Note: the PDK is modified. The flow below ran on ASAP7 with modified .lib files, in which the cells' delays, pin capacitances and power were randomly rescaled. The results are therefore not those of the original ASAP7. The other PDK files (.lef, .gds, wire RC) are unchanged.

===== config.mk =====
export PLATFORM = asap7
export DESIGN_NAME = gfx_bus_master
export DESIGN_NICKNAME = d
export VERILOG_FILES = /design/src/rtl/gfx_bus_pkg.sv /design/src/rtl/gfx_bus_req_fifo.sv /design/src/rtl/gfx_bus_master.sv
export SDC_FILE = /design/constraint.sdc
export NUM_CORES = 1
export LEC_CHECK = 0
export BUFFER_PORTS_ARGS = -buffer_cell BUFx2_ASAP7_75t_R
export CORE_ASPECT_RATIO = 0.6
export CORE_MARGIN = 1
export CORE_UTILIZATION = 50
export CORNER = TC
export CTS_BUF_LIST = BUFx2_ASAP7_75t_R BUFx4_ASAP7_75t_R BUFx8_ASAP7_75t_R
export DETAILED_ROUTE_END_ITERATION = 6
export GPL_ROUTABILITY_DRIVEN = 0
export GPL_TIMING_DRIVEN = 0
export PLACE_DENSITY_LB_ADDON = 0.2
export SYNTH_ARGS = -nofsm -noshare
export SYNTH_HDL_FRONTEND = slang
export SYNTH_SLANG_ARGS = --single-unit
export TC_NLDM_LIB_FILES = /design/modified/asap7sc7p5t_AO_RVT_TT_nldm_211120.lib /design/modified/asap7sc7p5t_INVBUF_RVT_TT_nldm_220122.lib /design/modified/asap7sc7p5t_OA_RVT_TT_nldm_211120.lib /design/modified/asap7sc7p5t_SIMPLE_RVT_TT_nldm_211120.lib /design/modified/asap7sc7p5t_SEQ_RVT_TT_nldm_220123.lib
export TNS_END_PERCENT = 5

===== constraint.sdc =====
# times in ps, capacitances in fF
create_clock -name clk -period 329 [get_ports clk]
set_input_delay 16.45 -clock clk [delete_from_list [all_inputs] [get_ports clk]]
set_output_delay 16.45 -clock clk [all_outputs]
set_load 0.5 [all_outputs]

===== src/rtl/gfx_bus_pkg.sv =====
// gfx_bus_pkg: shared types and register indices for the graphics register bus master
package gfx_bus_pkg;
  typedef enum logic [1:0] {IDLE, SETUP, STROBE, HOLD} state_t;
  typedef struct packed {
    logic       write;
    logic [3:0] addr;
    logic [7:0] wdata;
  } req_t;
  localparam logic [3:0] REG_MODE     = 4'd0;
  localparam logic [3:0] REG_DATA     = 4'd1;
  localparam logic [3:0] REG_WADDR_LO = 4'd3;
  localparam logic [3:0] REG_WADDR_HI = 4'd4;
endpackage


===== src/rtl/gfx_bus_req_fifo.sv =====
// gfx_bus_req_fifo: show-ahead request FIFO, flushed by reset
module gfx_bus_req_fifo import gfx_bus_pkg::*; #(
  parameter int DEPTH = 4
) (
  input  logic clk,
  input  logic rst,
  input  logic push,
  input  logic pop,
  input  req_t din,
  output req_t dout,
  output logic full,
  output logic empty
);
  localparam int AW = $clog2(DEPTH);
  req_t mem_q [DEPTH];
  logic [AW:0] wr_q, wr_d, rd_q, rd_d;
  assign full  = (wr_q[AW] != rd_q[AW]) && (wr_q[AW-1:0] == rd_q[AW-1:0]);
  assign empty = wr_q == rd_q;
  assign dout  = mem_q[rd_q[AW-1:0]];
  // advance pointers on accepted push/pop
  always_comb begin
    wr_d = wr_q + (AW+1)'(push && !full);
    rd_d = rd_q + (AW+1)'(pop && !empty);
  end
  // pointer registers, cleared (flushed) by reset
  always_ff @(posedge clk or posedge rst)
    if (rst) begin
      wr_q <= '0;
      rd_q <= '0;
    end else begin
      wr_q <= wr_d;
      rd_q <= rd_d;
    end
  // storage needs no reset; pointers define validity
  always_ff @(posedge clk)
    if (push && !full) mem_q[wr_q[AW-1:0]] <= din;
endmodule


===== src/rtl/gfx_bus_master.sv =====
// gfx_bus_master: replays queued register requests as cs/rs/wren bus cycles
module gfx_bus_master import gfx_bus_pkg::*; #(
  parameter int SETUP_CYC  = 1,
  parameter int STROBE_CYC = 4,
  parameter int HOLD_CYC   = 1,
  parameter int FIFO_DEPTH = 4
) (
  input  logic       clk,
  input  logic       rst,
  input  logic       req_valid,
  output logic       req_ready,
  input  logic       req_write,
  input  logic [3:0] req_reg,
  input  logic [7:0] req_wdata,
  output logic       rsp_valid,
  output logic [7:0] rsp_rdata,
  output logic       busy,
  output logic       bus_cs_n,
  output logic [3:0] bus_rs,
  output logic       bus_wren_n,
  output logic [7:0] bus_data_o,
  output logic       bus_data_oe,
  input  logic [7:0] bus_data_i
);
  localparam int CW = 8;
  req_t head, req_in;
  logic full, empty, pop;
  state_t state_q, state_d;
  logic [CW-1:0] cnt_q, cnt_d;
  logic avail_q, avail_d, wr_q, wr_d;
  logic cs_n_q, cs_n_d, wren_n_q, wren_n_d, oe_q, oe_d, rsp_valid_q, rsp_valid_d;
  logic [3:0] rs_q, rs_d;
  logic [7:0] data_o_q, data_o_d, rdata_q, rdata_d;
  assign req_in      = {req_write, req_reg, req_wdata};
  assign req_ready   = !full;
  assign busy        = !empty || state_q != IDLE;
  assign bus_cs_n    = cs_n_q;
  assign bus_wren_n  = wren_n_q;
  assign bus_rs      = rs_q;
  assign bus_data_o  = data_o_q;
  assign bus_data_oe = oe_q;
  assign rsp_valid   = rsp_valid_q;
  assign rsp_rdata   = rdata_q;
  gfx_bus_req_fifo #(.DEPTH(FIFO_DEPTH)) u_fifo (
    .clk(clk), .rst(rst), .push(req_valid && req_ready), .pop(pop),
    .din(req_in), .dout(head), .full(full), .empty(empty)
  );
  // phase sequencing; a fresh entry is issued one cycle after it becomes visible (avail_q)
  always_comb begin
    state_d     = state_q;
    cnt_d       = cnt_q - CW'(1);
    avail_d     = !empty;
    wr_d        = wr_q;
    cs_n_d      = cs_n_q;
    wren_n_d    = wren_n_q;
    oe_d        = oe_q;
    rs_d        = rs_q;
    data_o_d    = data_o_q;
    rdata_d     = rdata_q;
    rsp_valid_d = 1'b0;
    pop         = 1'b0;
    case (state_q)
      IDLE: if (avail_q && !empty) begin
        pop      = 1'b1;
        state_d  = SETUP;
        cnt_d    = CW'(SETUP_CYC - 1);
        wr_d     = head.write;
        rs_d     = head.addr;
        oe_d     = head.write;
        data_o_d = head.wdata;
      end
      SETUP: if (cnt_q == '0) begin
        state_d  = STROBE;
        cnt_d    = CW'(STROBE_CYC - 1);
        cs_n_d   = 1'b0;
        wren_n_d = !wr_q;
      end
      STROBE: if (cnt_q == '0) begin
        state_d     = HOLD;
        cnt_d       = CW'(HOLD_CYC - 1);
        cs_n_d      = 1'b1;
        wren_n_d    = 1'b1;
        rsp_valid_d = !wr_q;
        rdata_d     = wr_q ? rdata_q : bus_data_i;
      end
      HOLD: if (cnt_q == '0) begin
        state_d = IDLE;
        oe_d    = 1'b0;
      end
      default: state_d = IDLE;
    endcase
  end
  // FSM state and registered bus outputs; reset releases the bus at once
  always_ff @(posedge clk or posedge rst)
    if (rst) begin
      state_q     <= IDLE;
      cnt_q       <= '0;
      avail_q     <= 1'b0;
      wr_q        <= 1'b0;
      cs_n_q      <= 1'b1;
      wren_n_q    <= 1'b1;
      oe_q        <= 1'b0;
      rs_q        <= '0;
      data_o_q    <= '0;
      rdata_q     <= '0;
      rsp_valid_q <= 1'b0;
    end else begin
      state_q     <= state_d;
      cnt_q       <= cnt_d;
      avail_q     <= avail_d;
      wr_q        <= wr_d;
      cs_n_q      <= cs_n_d;
      wren_n_q    <= wren_n_d;
      oe_q        <= oe_d;
      rs_q        <= rs_d;
      data_o_q    <= data_o_d;
      rdata_q     <= rdata_d;
      rsp_valid_q <= rsp_valid_d;
    end
endmodule


===== asap7_excerpts/config.mk =====
# From asap7/config.mk (excerpt)
# A value set with ?= is a default, which the design's own settings replace.
export DONT_USE_CELLS          = *x1p*_ASAP7* *xp*_ASAP7*
export DONT_USE_CELLS          += SDF* ICG*
export IO_PLACER_H             ?= M4
export IO_PLACER_V             ?= M5
export MIN_ROUTING_LAYER       ?= M2
export MIN_CLK_ROUTING_LAYER   ?= M4
export MAX_ROUTING_LAYER       ?= M7

===== asap7_excerpts/tech.lef =====
# From asap7/lef/asap7_tech_1x_201209.lef (excerpt)
LAYER M2
  TYPE ROUTING ;
  DIRECTION HORIZONTAL ;
  WIDTH 0.018 ;
  PITCH 0.045 0.036 ;
END M2
LAYER M3
  TYPE ROUTING ;
  DIRECTION VERTICAL ;
  PITCH 0.036 ;
  WIDTH 0.018 ;
END M3
LAYER M4
  TYPE ROUTING ;
  DIRECTION HORIZONTAL ;
  PITCH 0.048 ;
  WIDTH 0.024 ;
END M4
LAYER M5
  TYPE ROUTING ;
  DIRECTION VERTICAL ;
  PITCH 0.048 ;
  WIDTH 0.024 ;
END M5
LAYER M6
  TYPE ROUTING ;
  DIRECTION HORIZONTAL ;
  PITCH 0.064 ;
  WIDTH 0.032 ;
END M6
LAYER M7
  TYPE ROUTING ;
  DIRECTION VERTICAL ;
  PITCH 0.064 ;
  WIDTH 0.032 ;
  TYPE ROUTING ;
  DIRECTION VERTICAL ;
END M7
# From asap7/lef/asap7sc7p5t_28_R_1x_220121a.lef (excerpt)
SITE asap7sc7p5t
  CLASS CORE ;
  SIZE 0.054 BY 0.270 ;
END asap7sc7p5t

===== asap7_excerpts/setRC.tcl =====
# From asap7/setRC.tcl (excerpt)
# kohm/um and fF/um, for estimates until the routed wires are extracted.
set_layer_rc -layer M2 -resistance 4.62311E-02 -capacitance 1.84542E-01
set_layer_rc -layer M3 -resistance 3.63251E-02 -capacitance 1.53955E-01
set_layer_rc -layer M4 -resistance 2.03083E-02 -capacitance 1.89434E-01
set_layer_rc -layer M5 -resistance 1.93005E-02 -capacitance 1.71593E-01
set_layer_rc -layer M6 -resistance 1.18619E-02 -capacitance 1.76146E-01
set_layer_rc -layer M7 -resistance 1.25311E-02 -capacitance 1.47030E-01
set_wire_rc -signal -resistance 3.23151E-02 -capacitance 1.73323E-01
set_wire_rc -clock -resistance 5.13971E-02 -capacitance 1.44549E-01

===== asap7_excerpts/modified/cells.lib =====
/* modified .lib: these are not the original PDK's values */
/* Excerpt of the modified library that the flow read. Cells: for some kinds of gate, the type with
   the most instances after synthesis. It also covers part of the worst setup path after synthesis.
   Delay tables are given for some arcs of that path, cut to the rows and columns near its slews and
   loads. Where several tables fit an arc's edges, the slowest sets its delay; tables that set no
   delay on this path are left out. The other tables are samples, cut to their first index points.
   Units and nominal conditions, the same in each file, are given once. Everything else is left out.
   */
/* /design/modified/asap7sc7p5t_AO_RVT_TT_nldm_211120.lib (modified) */
library (asap7sc7p5t_AO_RVT_TT_nldm_211120) {
  delay_model : table_lookup;
  capacitive_load_unit (1,ff);
  leakage_power_unit : "1pW";
  time_unit : "1ps";
  voltage_unit : "1V";
  nom_voltage : 0.7;
  lu_table_template (delay_template_7x7_x1) {
    variable_1 : input_net_transition;
    variable_2 : total_output_net_capacitance;
  }
  power_lut_template (power_template_7x7_x1) {
    variable_1 : input_transition_time;
    variable_2 : total_output_net_capacitance;
  }
  cell (AO21x2_ASAP7_75t_R) {
    area : 0.10206;
    leakage_power () {
      value : 327.034;
    }
    pin (Y) {
      direction : output;
      function : "(A1 * A2) + (B)";
      timing () {
        related_pin : "A2";
        timing_sense : positive_unate;
        timing_type : combinational;
        cell_rise (delay_template_7x7_x1) {
          index_1 ("10, 20, 40");
          index_2 ("1.44, 2.88");
          values ( \
            "20.7603, 24.2369", \
            "23.6311, 27.1599", \
            "28.718, 32.2424" \
          );
        }
      }
      internal_power () {
        related_pin : "B";
        when : "(!A1 * !A2)";
        rise_power (power_template_7x7_x1) {
          index_1 ("5, 10");
          index_2 ("1.44, 2.88, 5.76");
          values ( \
            "0.202796, 0.212892, 0.221933", \
            "0.198472, 0.208094, 0.217559" \
          );
        }
      }
    }
    pin (A1) {
      direction : input;
      capacitance : 0.628663;
    }
    pin (A2) {
      direction : input;
      capacitance : 0.646134;
    }
    pin (B) {
      direction : input;
      capacitance : 0.646864;
    }
  }
}
/* /design/modified/asap7sc7p5t_INVBUF_RVT_TT_nldm_220122.lib (modified) */
library (asap7sc7p5t_INVBUF_RVT_TT_nldm_211120) {
  lu_table_template (delay_template_7x7_x1) {
    variable_1 : input_net_transition;
    variable_2 : total_output_net_capacitance;
  }
  cell (BUFx6f_ASAP7_75t_R) {
    area : 0.1458;
    leakage_power () {
      value : 892.213;
    }
    pin (Y) {
      direction : output;
      function : "A";
      timing () {
        related_pin : "A";
        timing_sense : positive_unate;
        timing_type : combinational;
        cell_fall (delay_template_7x7_x1) {
          index_1 ("20, 40");
          index_2 ("5.76, 11.52, 23.04");
          values ( \
            "33.1052, 38.4178, 47.8726", \
            "41.7392, 47.2364, 56.7687" \
          );
        }
      }
    }
    pin (A) {
      direction : input;
      capacitance : 1.19084;
    }
  }
  cell (INVx1_ASAP7_75t_R) {
    area : 0.04374;
    leakage_power () {
      value : 84.412;
    }
    pin (Y) {
      direction : output;
      function : "!A";
      timing () {
        related_pin : "A";
        timing_sense : negative_unate;
        timing_type : combinational;
        cell_rise (delay_template_7x7_x1) {
          index_1 ("5, 10, 20");
          index_2 ("0.72, 1.44");
          values ( \
            "7.45972, 10.6286", \
            "9.39531, 12.5452", \
            "12.5207, 16.4901" \
          );
        }
      }
    }
    pin (A) {
      direction : input;
      capacitance : 0.564134;
    }
  }
}
/* /design/modified/asap7sc7p5t_OA_RVT_TT_nldm_211120.lib (modified) */
library (asap7sc7p5t_OA_RVT_TT_nldm_211120) {
  lu_table_template (delay_template_7x7_x1) {
    variable_1 : input_net_transition;
    variable_2 : total_output_net_capacitance;
  }
  power_lut_template (power_template_7x7_x1) {
    variable_1 : input_transition_time;
    variable_2 : total_output_net_capacitance;
  }
  cell (OA21x2_ASAP7_75t_R) {
    area : 0.10206;
    leakage_power () {
      value : 371.648;
    }
    pin (Y) {
      direction : output;
      function : "(A1 * B) + (A2 * B)";
      internal_power () {
        related_pin : "B";
        when : "(!A1 * A2)";
        rise_power (power_template_7x7_x1) {
          index_1 ("5, 10, 20");
          index_2 ("1.44, 2.88");
          values ( \
            "0.176781, 0.185324", \
            "0.173012, 0.181298", \
            "0.168753, 0.172589" \
          );
        }
      }
    }
    pin (A1) {
      direction : input;
      capacitance : 0.765464;
    }
    pin (A2) {
      direction : input;
      capacitance : 0.80715;
    }
    pin (B) {
      direction : input;
      capacitance : 0.790263;
    }
  }
  cell (OA31x2_ASAP7_75t_R) {
    area : 0.2187;
    pin (Y) {
      direction : output;
      function : "(A1 * B1) + (A2 * B1) + (A3 * B1)";
      timing () {
        related_pin : "A2";
        timing_sense : positive_unate;
        timing_type : combinational;
        cell_fall (delay_template_7x7_x1) {
          index_1 ("20, 40, 80");
          index_2 ("2.88, 5.76, 11.52");
          values ( \
            "33.6047, 39.9056, 50.8594", \
            "38.2696, 44.641, 55.6363", \
            "45.0906, 51.6511, 62.9067" \
          );
        }
      }
    }
    pin (A1) {
      direction : input;
      capacitance : 1.21682;
    }
    pin (A2) {
      direction : input;
      capacitance : 1.22312;
    }
    pin (A3) {
      direction : input;
      capacitance : 1.46782;
    }
    pin (B1) {
      direction : input;
      capacitance : 0.692484;
    }
  }
}
/* /design/modified/asap7sc7p5t_SIMPLE_RVT_TT_nldm_211120.lib (modified) */
library (asap7sc7p5t_SIMPLE_RVT_TT_nldm_211120) {
  lu_table_template (delay_template_7x7_x1) {
    variable_1 : input_net_transition;
    variable_2 : total_output_net_capacitance;
  }
  cell (AND3x1_ASAP7_75t_R) {
    area : 0.08748;
    leakage_power () {
      value : 196.482;
    }
    pin (Y) {
      direction : output;
      function : "(A * B * C)";
      timing () {
        related_pin : "A";
        timing_sense : positive_unate;
        timing_type : combinational;
        cell_rise (delay_template_7x7_x1) {
          index_1 ("5, 10, 20");
          index_2 ("0.72, 1.44, 2.88");
          values ( \
            "28.4742, 33.3913, 41.8005", \
            "30.1587, 35.1373, 43.4499", \
            "33.8846, 38.7201, 47.1146" \
          );
        }
      }
    }
    pin (A) {
      direction : input;
      capacitance : 0.636935;
    }
    pin (B) {
      direction : input;
      capacitance : 0.597256;
    }
    pin (C) {
      direction : input;
      capacitance : 0.596473;
    }
  }
  cell (NAND2x1_ASAP7_75t_R) {
    area : 0.08748;
    leakage_power () {
      value : 103.096;
    }
    pin (Y) {
      direction : output;
      function : "(!A) + (!B)";
    }
    pin (A) {
      direction : input;
      capacitance : 0.891165;
    }
    pin (B) {
      direction : input;
      capacitance : 0.891298;
    }
  }
  cell (NAND2x2_ASAP7_75t_R) {
    area : 0.1458;
    pin (Y) {
      direction : output;
      function : "(!A) + (!B)";
      timing () {
        related_pin : "A";
        timing_sense : negative_unate;
        timing_type : combinational;
        cell_rise (delay_template_7x7_x1) {
          index_1 ("40, 80");
          index_2 ("1.44, 2.88, 5.76");
          values ( \
            "30.5142, 36.4081, 46.204", \
            "41.6203, 49.9411, 63.1387" \
          );
        }
      }
    }
    pin (A) {
      direction : input;
      capacitance : 1.72985;
    }
    pin (B) {
      direction : input;
      capacitance : 1.83557;
    }
  }
  cell (NOR2x1_ASAP7_75t_R) {
    area : 0.08748;
    leakage_power () {
      value : 94.3722;
    }
    pin (Y) {
      direction : output;
      function : "(!A * !B)";
      timing () {
        related_pin : "A";
        timing_sense : negative_unate;
        timing_type : combinational;
        cell_rise (delay_template_7x7_x1) {
          index_1 ("5, 10");
          index_2 ("0.72, 1.44");
          values ( \
            "13.2945, 17.3134", \
            "15.4483, 19.4989" \
          );
        }
      }
    }
    pin (A) {
      direction : input;
      capacitance : 1.19162;
    }
    pin (B) {
      direction : input;
      capacitance : 1.21044;
    }
  }
  cell (OR4x1_ASAP7_75t_R) {
    area : 0.10206;
    leakage_power () {
      value : 174.101;
    }
    pin (Y) {
      direction : output;
      function : "(A) + (B) + (C) + (D)";
      timing () {
        related_pin : "A";
        timing_sense : positive_unate;
        timing_type : combinational;
        cell_rise (delay_template_7x7_x1) {
          index_1 ("5, 10");
          index_2 ("0.72, 1.44");
          values ( \
            "17.9503, 22.0277", \
            "20.2046, 24.2627" \
          );
        }
      }
    }
    pin (A) {
      direction : input;
      capacitance : 0.745219;
    }
    pin (B) {
      direction : input;
      capacitance : 0.689819;
    }
    pin (C) {
      direction : input;
      capacitance : 0.684721;
    }
    pin (D) {
      direction : input;
      capacitance : 0.70904;
    }
  }
  cell (TIEHIx1_ASAP7_75t_R) {
    area : 0.04374;
    leakage_power () {
      value : 1.76243;
    }
    pin (H) {
      direction : output;
      function : "1";
    }
  }
  cell (XNOR2x2_ASAP7_75t_R) {
    area : 0.16038;
    leakage_power () {
      value : 439.959;
    }
    pin (Y) {
      direction : output;
      function : "(A * B) + (!A * !B)";
    }
    pin (A) {
      direction : input;
      capacitance : 0.894843;
    }
    pin (B) {
      direction : input;
      capacitance : 0.86512;
    }
  }
  cell (XOR2x1_ASAP7_75t_R) {
    area : 0.17496;
    pin (Y) {
      direction : output;
      function : "(A * !B) + (!A * B)";
      timing () {
        related_pin : "A";
        timing_sense : positive_unate;
        timing_type : combinational;
        when : "!B";
        cell_fall (delay_template_7x7_x1) {
          index_1 ("5, 10, 20");
          index_2 ("1.44, 2.88");
          values ( \
            "31.7265, 35.9933", \
            "33.3528, 37.6389", \
            "36.6386, 40.9071" \
          );
        }
      }
    }
    pin (A) {
      direction : input;
      capacitance : 1.39748;
    }
    pin (B) {
      direction : input;
      capacitance : 1.40077;
    }
  }
}
/* /design/modified/asap7sc7p5t_SEQ_RVT_TT_nldm_220123.lib (modified) */
library (asap7sc7p5t_SEQ_RVT_TT_nldm_220123) {
  lu_table_template (delay_template_7x7) {
    variable_1 : input_net_transition;
    variable_2 : total_output_net_capacitance;
  }
  power_lut_template (passive_power_template_7x1) {
    variable_1 : input_transition_time;
  }
  cell (DFFASRHQNx1_ASAP7_75t_R) {
    area : 0.37908;
    pin (QN) {
      direction : output;
      function : "IQN";
      timing () {
        related_pin : "CLK";
        timing_sense : non_unate;
        timing_type : rising_edge;
        cell_fall (delay_template_7x7) {
          index_1 ("5, 10");
          index_2 ("0.72, 1.44, 2.88");
          values ( \
            "53.3626, 59.2957, 68.5604", \
            "55.1084, 61.0551, 70.3243" \
          );
        }
      }
    }
    pin (CLK) {
      direction : input;
      capacitance : 0.513818;
    }
    pin (D) {
      direction : input;
      capacitance : 0.623464;
    }
    pin (RESETN) {
      direction : input;
      capacitance : 0.821167;
    }
    pin (SETN) {
      direction : input;
      capacitance : 1.19819;
    }
    ff (IQN,IQNN) {
      clear : "!SETN";
      clocked_on : "CLK";
      next_state : "!D";
      preset : "!RESETN";
    }
  }
  cell (DFFHQNx1_ASAP7_75t_R) {
    area : 0.2916;
    leakage_power () {
      value : 232.034;
    }
    pin (QN) {
      direction : output;
      function : "IQN";
    }
    pin (CLK) {
      direction : input;
      capacitance : 0.526957;
      internal_power () {
        when : "(!D * !QN)";
        fall_power (passive_power_template_7x1) {
          index_1 ("5, 10");
          values ( \
            "0.877971, 0.87272" \
          );
        }
      }
    }
    pin (D) {
      direction : input;
      capacitance : 0.620292;
    }
    ff (IQN,IQNN) {
      clocked_on : "CLK";
      next_state : "!D";
    }
  }
}

# results with the modified .lib
# Yosys cells after proc, flatten, opt, wreduce, memory -nomap -nowiden
# Memories as Yosys holds them, arrays and structs flattened.
# Index checks and enable logic that the tools add are counted.
# word_totals
regBits,42
mem_bits_rw,52
in_bits,24
elab_cells,69
n_memories,1
# memory_table
name,depth,width,read_ports,rd_ports_with_merged_regs,write_ports,line_no,rtl
u_fifo.mem_q,4,13,1,0,1,gfx_bus_req_fifo.sv:15,req_t mem_q [DEPTH];
# classes
add_sub_neg,3
n_eq_ne,10
mux,22
bitwise_logic,1
n_reduce_logical,19
# op_table
op,count
$mux 8,3
$pmux 8 s3,1
$mux 1,10
$reduce_and 3->1,3
$logic_not 8->1,1
$mux 2,4
$ne 2x2->1 const B,4
$pmux 2 s4,1
$sub 8x1->8 const B,1
$add 3x1->3,2
$pmux 1 s2,3
$reduce_bool 2->1,3
$logic_and 1x1->1,5
$eq 2x2->1 const B,2
$reduce_and 4->1,1
$eq 3x3->1,1
$logic_not 1->1,3
$eq 2x1->1 const B,1
$eq 2x2->1,1
$logic_not 2->1,1
$reduce_and 2->1,1
$logic_or 1x1->1,1
$ne 1x1->1,1
$not 1->1,1

# Longest topological paths before layout
# depth
depth_word,7
ltp_mapped,6
depth_no_buf,4

# Cells and area by module
# A second synthesis with hierarchy kept.
# hier_totals
cells_unflattened,486
hier_area_um2,66.397
# by_module_without_submodules
module,instances,cells_per_inst,area_each_um2,seq_area_each_um2
gfx_bus_req_fifo,1,326,41.728,17.438
gfx_bus_master,1,160,24.669,13.647

# Worst setup path before layout
# OpenSTA, ideal clock, no wires.
# synth_timing
kind,register to register
start,register u_fifo.wr_q[0]
end,memory u_fifo.mem_q[3][10] (netlist name)
arrival_ps,292.6
path_slack_ps,19.1
stages_incl_launch_ff,7
synth_period_minus_slack_ps,309.9
cell_sequence,DFFASRHQNx1 -> BUFx6f -> XOR2x1 -> OA31x2 -> NAND2x2 -> BUFx6f -> AO21x2
# synth_via
elab_chain_len,7
# synth_rtl
element,line_no,rtl
from (decl),gfx_bus_req_fifo.sv:16,"logic [AW:0] wr_q, wr_d, rd_q, rd_d;"
from (signal assigned),gfx_bus_req_fifo.sv:31,wr_q <= wr_d;
$eq 2x2->1,gfx_bus_req_fifo.sv:17,assign full = (wr_q[AW] != rd_q[AW]) && (wr_q[AW-1:0] == rd_q[AW-1:0]);
$logic_and 1x1->1,gfx_bus_req_fifo.sv:17,
$logic_not 1->1,"gfx_bus_req_fifo.sv:36, gfx_bus_master.sv:35",
$logic_and 1x1->1,gfx_bus_master.sv:45,".clk(clk), .rst(rst), .push(req_valid && req_ready), .pop(pop),"
$logic_and 1x1->1,gfx_bus_req_fifo.sv:36,if (push && !full) mem_q[wr_q[AW-1:0]] <= din;
$mux 1,gfx_bus_req_fifo.sv:36,
$mux 1 (not written as such),gfx_bus_req_fifo.sv:36,
to (decl),gfx_bus_req_fifo.sv:15,
# Several ways; a longest one is shown, not always the timed one.

# Worst setup path in the final report
# layout_timing
start,register u_fifo.rd_q[1]
end,output port busy
# layout_via
elab_chain_len,3
# layout_rtl
element,line_no,rtl
from (decl),gfx_bus_req_fifo.sv:16,
from (signal assigned),gfx_bus_req_fifo.sv:32,rd_q <= rd_d;
$eq 3x3->1,gfx_bus_req_fifo.sv:18,assign empty = wr_q == rd_q;
$logic_not 1->1,-,
via avail_d,gfx_bus_master.sv:30,"logic avail_q, avail_d, wr_q, wr_d;"
$logic_or 1x1->1,gfx_bus_master.sv:36,assign busy = !empty || state_q != IDLE;
to (decl),gfx_bus_master.sv:17,"output logic busy,"
# The timed path passes the listed nets, and every way through them passes these cells.

# Cells and area after synthesis, for the excerpt's cell types
# synth_cell_usage
cell,count,area_um2
INVx1,71,3.106
DFFHQNx1,52,15.163
AND3x1,44,3.849
DFFASRHQNx1,42,15.921
NAND2x1,42,3.674
OA21x2,41,4.184
AO21x2,38,3.878
OR4x1,15,1.531
BUFx6f,11,1.604
XNOR2x2,9,1.443
NOR2x1,4,0.350
NAND2x2,3,0.437
XOR2x1,2,0.350
OA31x2,1,0.219
TIEHIx1,1,0.044
types not in the excerpt (17),88,9.696
total,464,65.450

# Worst setup path after synthesis, arc by arc
# OpenSTA, ideal clock, no wires.
# synth_launch
kind,register to register
launch_clock_arrival_ps,0.0
# synth_arcs
cell,pins,edge_in_out,in_slew_ps,fanout,load_fF,cell_delay_ps,out_arrival_ps
DFFASRHQNx1,CLK->QN,rise->fall,0.0,1,1.19,55.5,55.5
BUFx6f,A->Y,fall->fall,26.0,7,7.10,36.9,92.4
XOR2x1,A->Y,fall->fall,18.5,3,2.61,39.6,132.1
OA31x2,A2->Y,fall->fall,38.5,8,10.34,53.0,185.1
NAND2x2,A->Y,fall->rise,45.2,6,4.59,44.3,229.3
BUFx6f,A->Y,rise->rise,49.4,10,6.46,41.4,270.7
AO21x2,A2->Y,rise->rise,21.2,1,0.62,21.9,292.6
# synth_capture
arrival_ps,292.6
required_time_ps,311.7
path_slack_ps,19.1

# results with the modified .lib
==> flow_summary.ini <==
[clock_tree]
htreeDepth = 3
cts.clk_slew.worst_paths_ps = 44
clock_latency_ps = 98
clockBufferDepth = 2
cts_sinks = 94
cts_tree = done
root_buffer = BUFx4
cts_buffers = 9

[synth]
netlist_instances = 464
syn_avg_cell_area_sq_um = 0.141
synth_top_area_share_pct = 24.3
ys.flop_type = DFFHQNx1
ys_ff_latch = 94
synth_seq_area_share_pct = 47.5
synth_most_common_cell = INVx1
syn_area_sq_um = 65.5
ys_top_cells_by_area = DFFASRHQNx1 (24%), DFFHQNx1 (23%), OA21x2 (6.4%)
synth_area_leader_cell = DFFASRHQNx1
yosysUniqueCellTypes = 32
ys_top_cells_by_count = INVx1 (71), DFFHQNx1 (52), AND3x1 (44)
synth_warnings = 1
synthArstFlopShare_pct = 44.7

[floorplan]
chipHeight_microns = 10.9
initial_utilization_pct = 51.4
die_area_sq_um = 182
rows = 32
die_w_microns = 16.8
coreArea_sq_um = 127
pin_count = 50

[grt]
overflow = 0
grt_util_all_layers_pct = 9.45
grt_pass1_wl_microns = 2220
grt_pass1_vias = 4509
grt_max_degree = 21

[run_status]
outcome = finished, violations left
violations = setup timing

[setup_path]
worstPathMaxFanout = 2
cp.depth = 4
cp-end-kind = output pin
cp-start-kind = flop
critical_path_class = reg -> out
r2r_cells = 6
critPathRequiredTime_ps = 313
cp_top_family = simple AND/OR/NAND/NOR gates
cp.arrival_ps = 334
critical_path.slowest_cell = DFFASRHQNx1
crit_buf_inv = 1
crit_path_max_incr_delay_ps = 81
crit_chain = XOR2x1 > OR3x1 > OR2x2 > BUFx3

[min_path]
hold_depth = 4
min_path_type = in -> reg

[route]
wl_m3_microns = 618
drt_pass1_iterations = 4
top_layer = M5
wirelength_microns = 1400
wl_per_cell_microns = 1.96
drtAntennaViolNets = 0
route.detailed.drc = 0
route.m4.wl_microns = 159
drt-initial-drc-count = 134
vias_per_cell = 6.86
wirelength_m2_microns = 579
vias = 4889

[sta]
setup_ws_ps = -21.8
fin_hold_ws_ps = 2.74
finClkSkew_ps = 7.42
min_period_over_period_pct = 107
relSlewSlack_pct = 56.3
setup_viol_count_final = 49
max_freq_mhz = 2850
rsz0062_at_grt = yes
finalSetupTns_ps = -479
hold_viol_final = 0
worst_slew_pin_slew_ps = 140
finalCriticalPeriod_ps = 351
report.final.slew_viol_count = 0

[power_and_ir_drop]
leakage_uw = 0.110
vdd_ir_drop_max_mv = 7.67
power_density_nw_per_um2 = 30200
fin_total_pwr_uw = 2450

[placed_design]
place_ws_ps = -5.68
port_buffers = 49
hpwl_microns = 981

[job]
cap_violations = 0

[finish]
syn2layout_area_growth_pct = 24.1
n_antenna_cell = 0
layout-drive-gt1-share_pct = 48.7
fin_nets = 668
-- stage by stage --
step | instances | utilization, % | area, sq um
after floorplan | 505 | - | 67.2
after global placement | 618 | 57.1 | 72.7
after detailed placement | 619 | 57.3 | 73.0
after CTS | 707 | 63.3 | 80.6
after global routing | 713 | 63.8 | 81.2
final | 713 | 63.8 | 81.2
-- tightest hold or removal path: stages --
cell	delay [ps]
BUFx2	21
BUFx2	26
BUFx2	33
OA21x2	28
-- cell usage in the layout (no fill, tap or decap), drive strengths merged --
master     Yosys  layout
OA211         28      28
OA31           1       1
AO21          51      51
NOR2           5       5
AND5           1       1
XOR2           5       5
NAND3          1       1
AO31           2       2
OR4           15      15
INV           71      77
DFFASRHQN     42      42
TIEHI          1      42
NAND2         45      45
OA21          41      41
DFFHQN        52      52
OAI21          1       1
AOI21          2       2
OR2            3       3
AND3          44      44
XNOR2         11      11
OR3            3       3
AND2           7       7
BUF           30     168
OA22           2       2
-- state kept, by name (all words and copies together), names as in the netlist, 2 cells and up --
register,cells
bus_data_o,8
bus_rs,4
cnt_q,8
rsp_rdata,8
state_q,2
u_fifo.mem_q,52
u_fifo.rd_q,3
u_fifo.wr_q,3
-- layer usage --
metal,up-vias,global-route usage [%]
M5,0,2.53
M7,-,0
M6,0,0
M3,321,16.7
M2,2678,24.6
M1,1848,-
M4,42,2.62
-- final cells by class --
class	count	area [sq um]
sequential	94	31.1
inverter	71	3.12
tap	64	1.87
clock inverter	6	0.539
fill	648	46.2
tie	42	1.84
timing repair buffer	133	10.3
buffer	25	3.35
multi-input combinational	268	28.1
clock buffer	10	0.991
-- power breakdown --
| group | total (uW) | switching [uW] | internal (uW) |
|---|---|---|---|
| combinational | 1240 | 539 | 706 |
| clock | 214 | 126 | 87.8 |
| sequential | 995 | 84.7 | 910 |
| total | 2450 | 750 | 1700 |
-- logic make-up after synthesis --
family | after synthesis | synth area share, %
AO/OA/AOI/OAI | 128 | 21.1
AND/OR/NAND/NOR | 124 | 17.7
buffers and inverters | 101 | 9.67
flip-flops | 94 | 47.5
XOR/XNOR | 16 | 4.01
other | 1 | 0.0668
-- timing repair --
item                                    CTS  global route
hold buffers                             63             1
hold endpoints to repair                 82             1
pin swaps                                39             9
setup buffers                             9             9
cloned                                    0             1
endpoints found under the setup margin   24            84
resized for setup                        21             9
-- path summary, 6_finish.rpt --
check | end | start | slack, ps
setup / recovery | busy | u_fifo.rd_q[1]$_DFF_PP0_ | -22
hold / removal | u_fifo.mem_q[0][4]$_DFFE_PP_ | req_wdata[4] | 3
setup reg to reg | bus_data_oe$_DFFE_PP0P_ | u_fifo.rd_q[0]$_DFF_PP0_ | -20
hold reg to reg | u_fifo.mem_q[1][10]$_DFFE_PP_ | u_fifo.mem_q[1][10]$_DFFE_PP_ | 67
max in group asynchronous | cnt_q[5]$_DFF_PP0_ | rst | 191
min in group asynchronous | bus_cs_n$_DFFE_PP1P_ | rst | 28
Note: power is estimated with default switching activity, not from simulation.
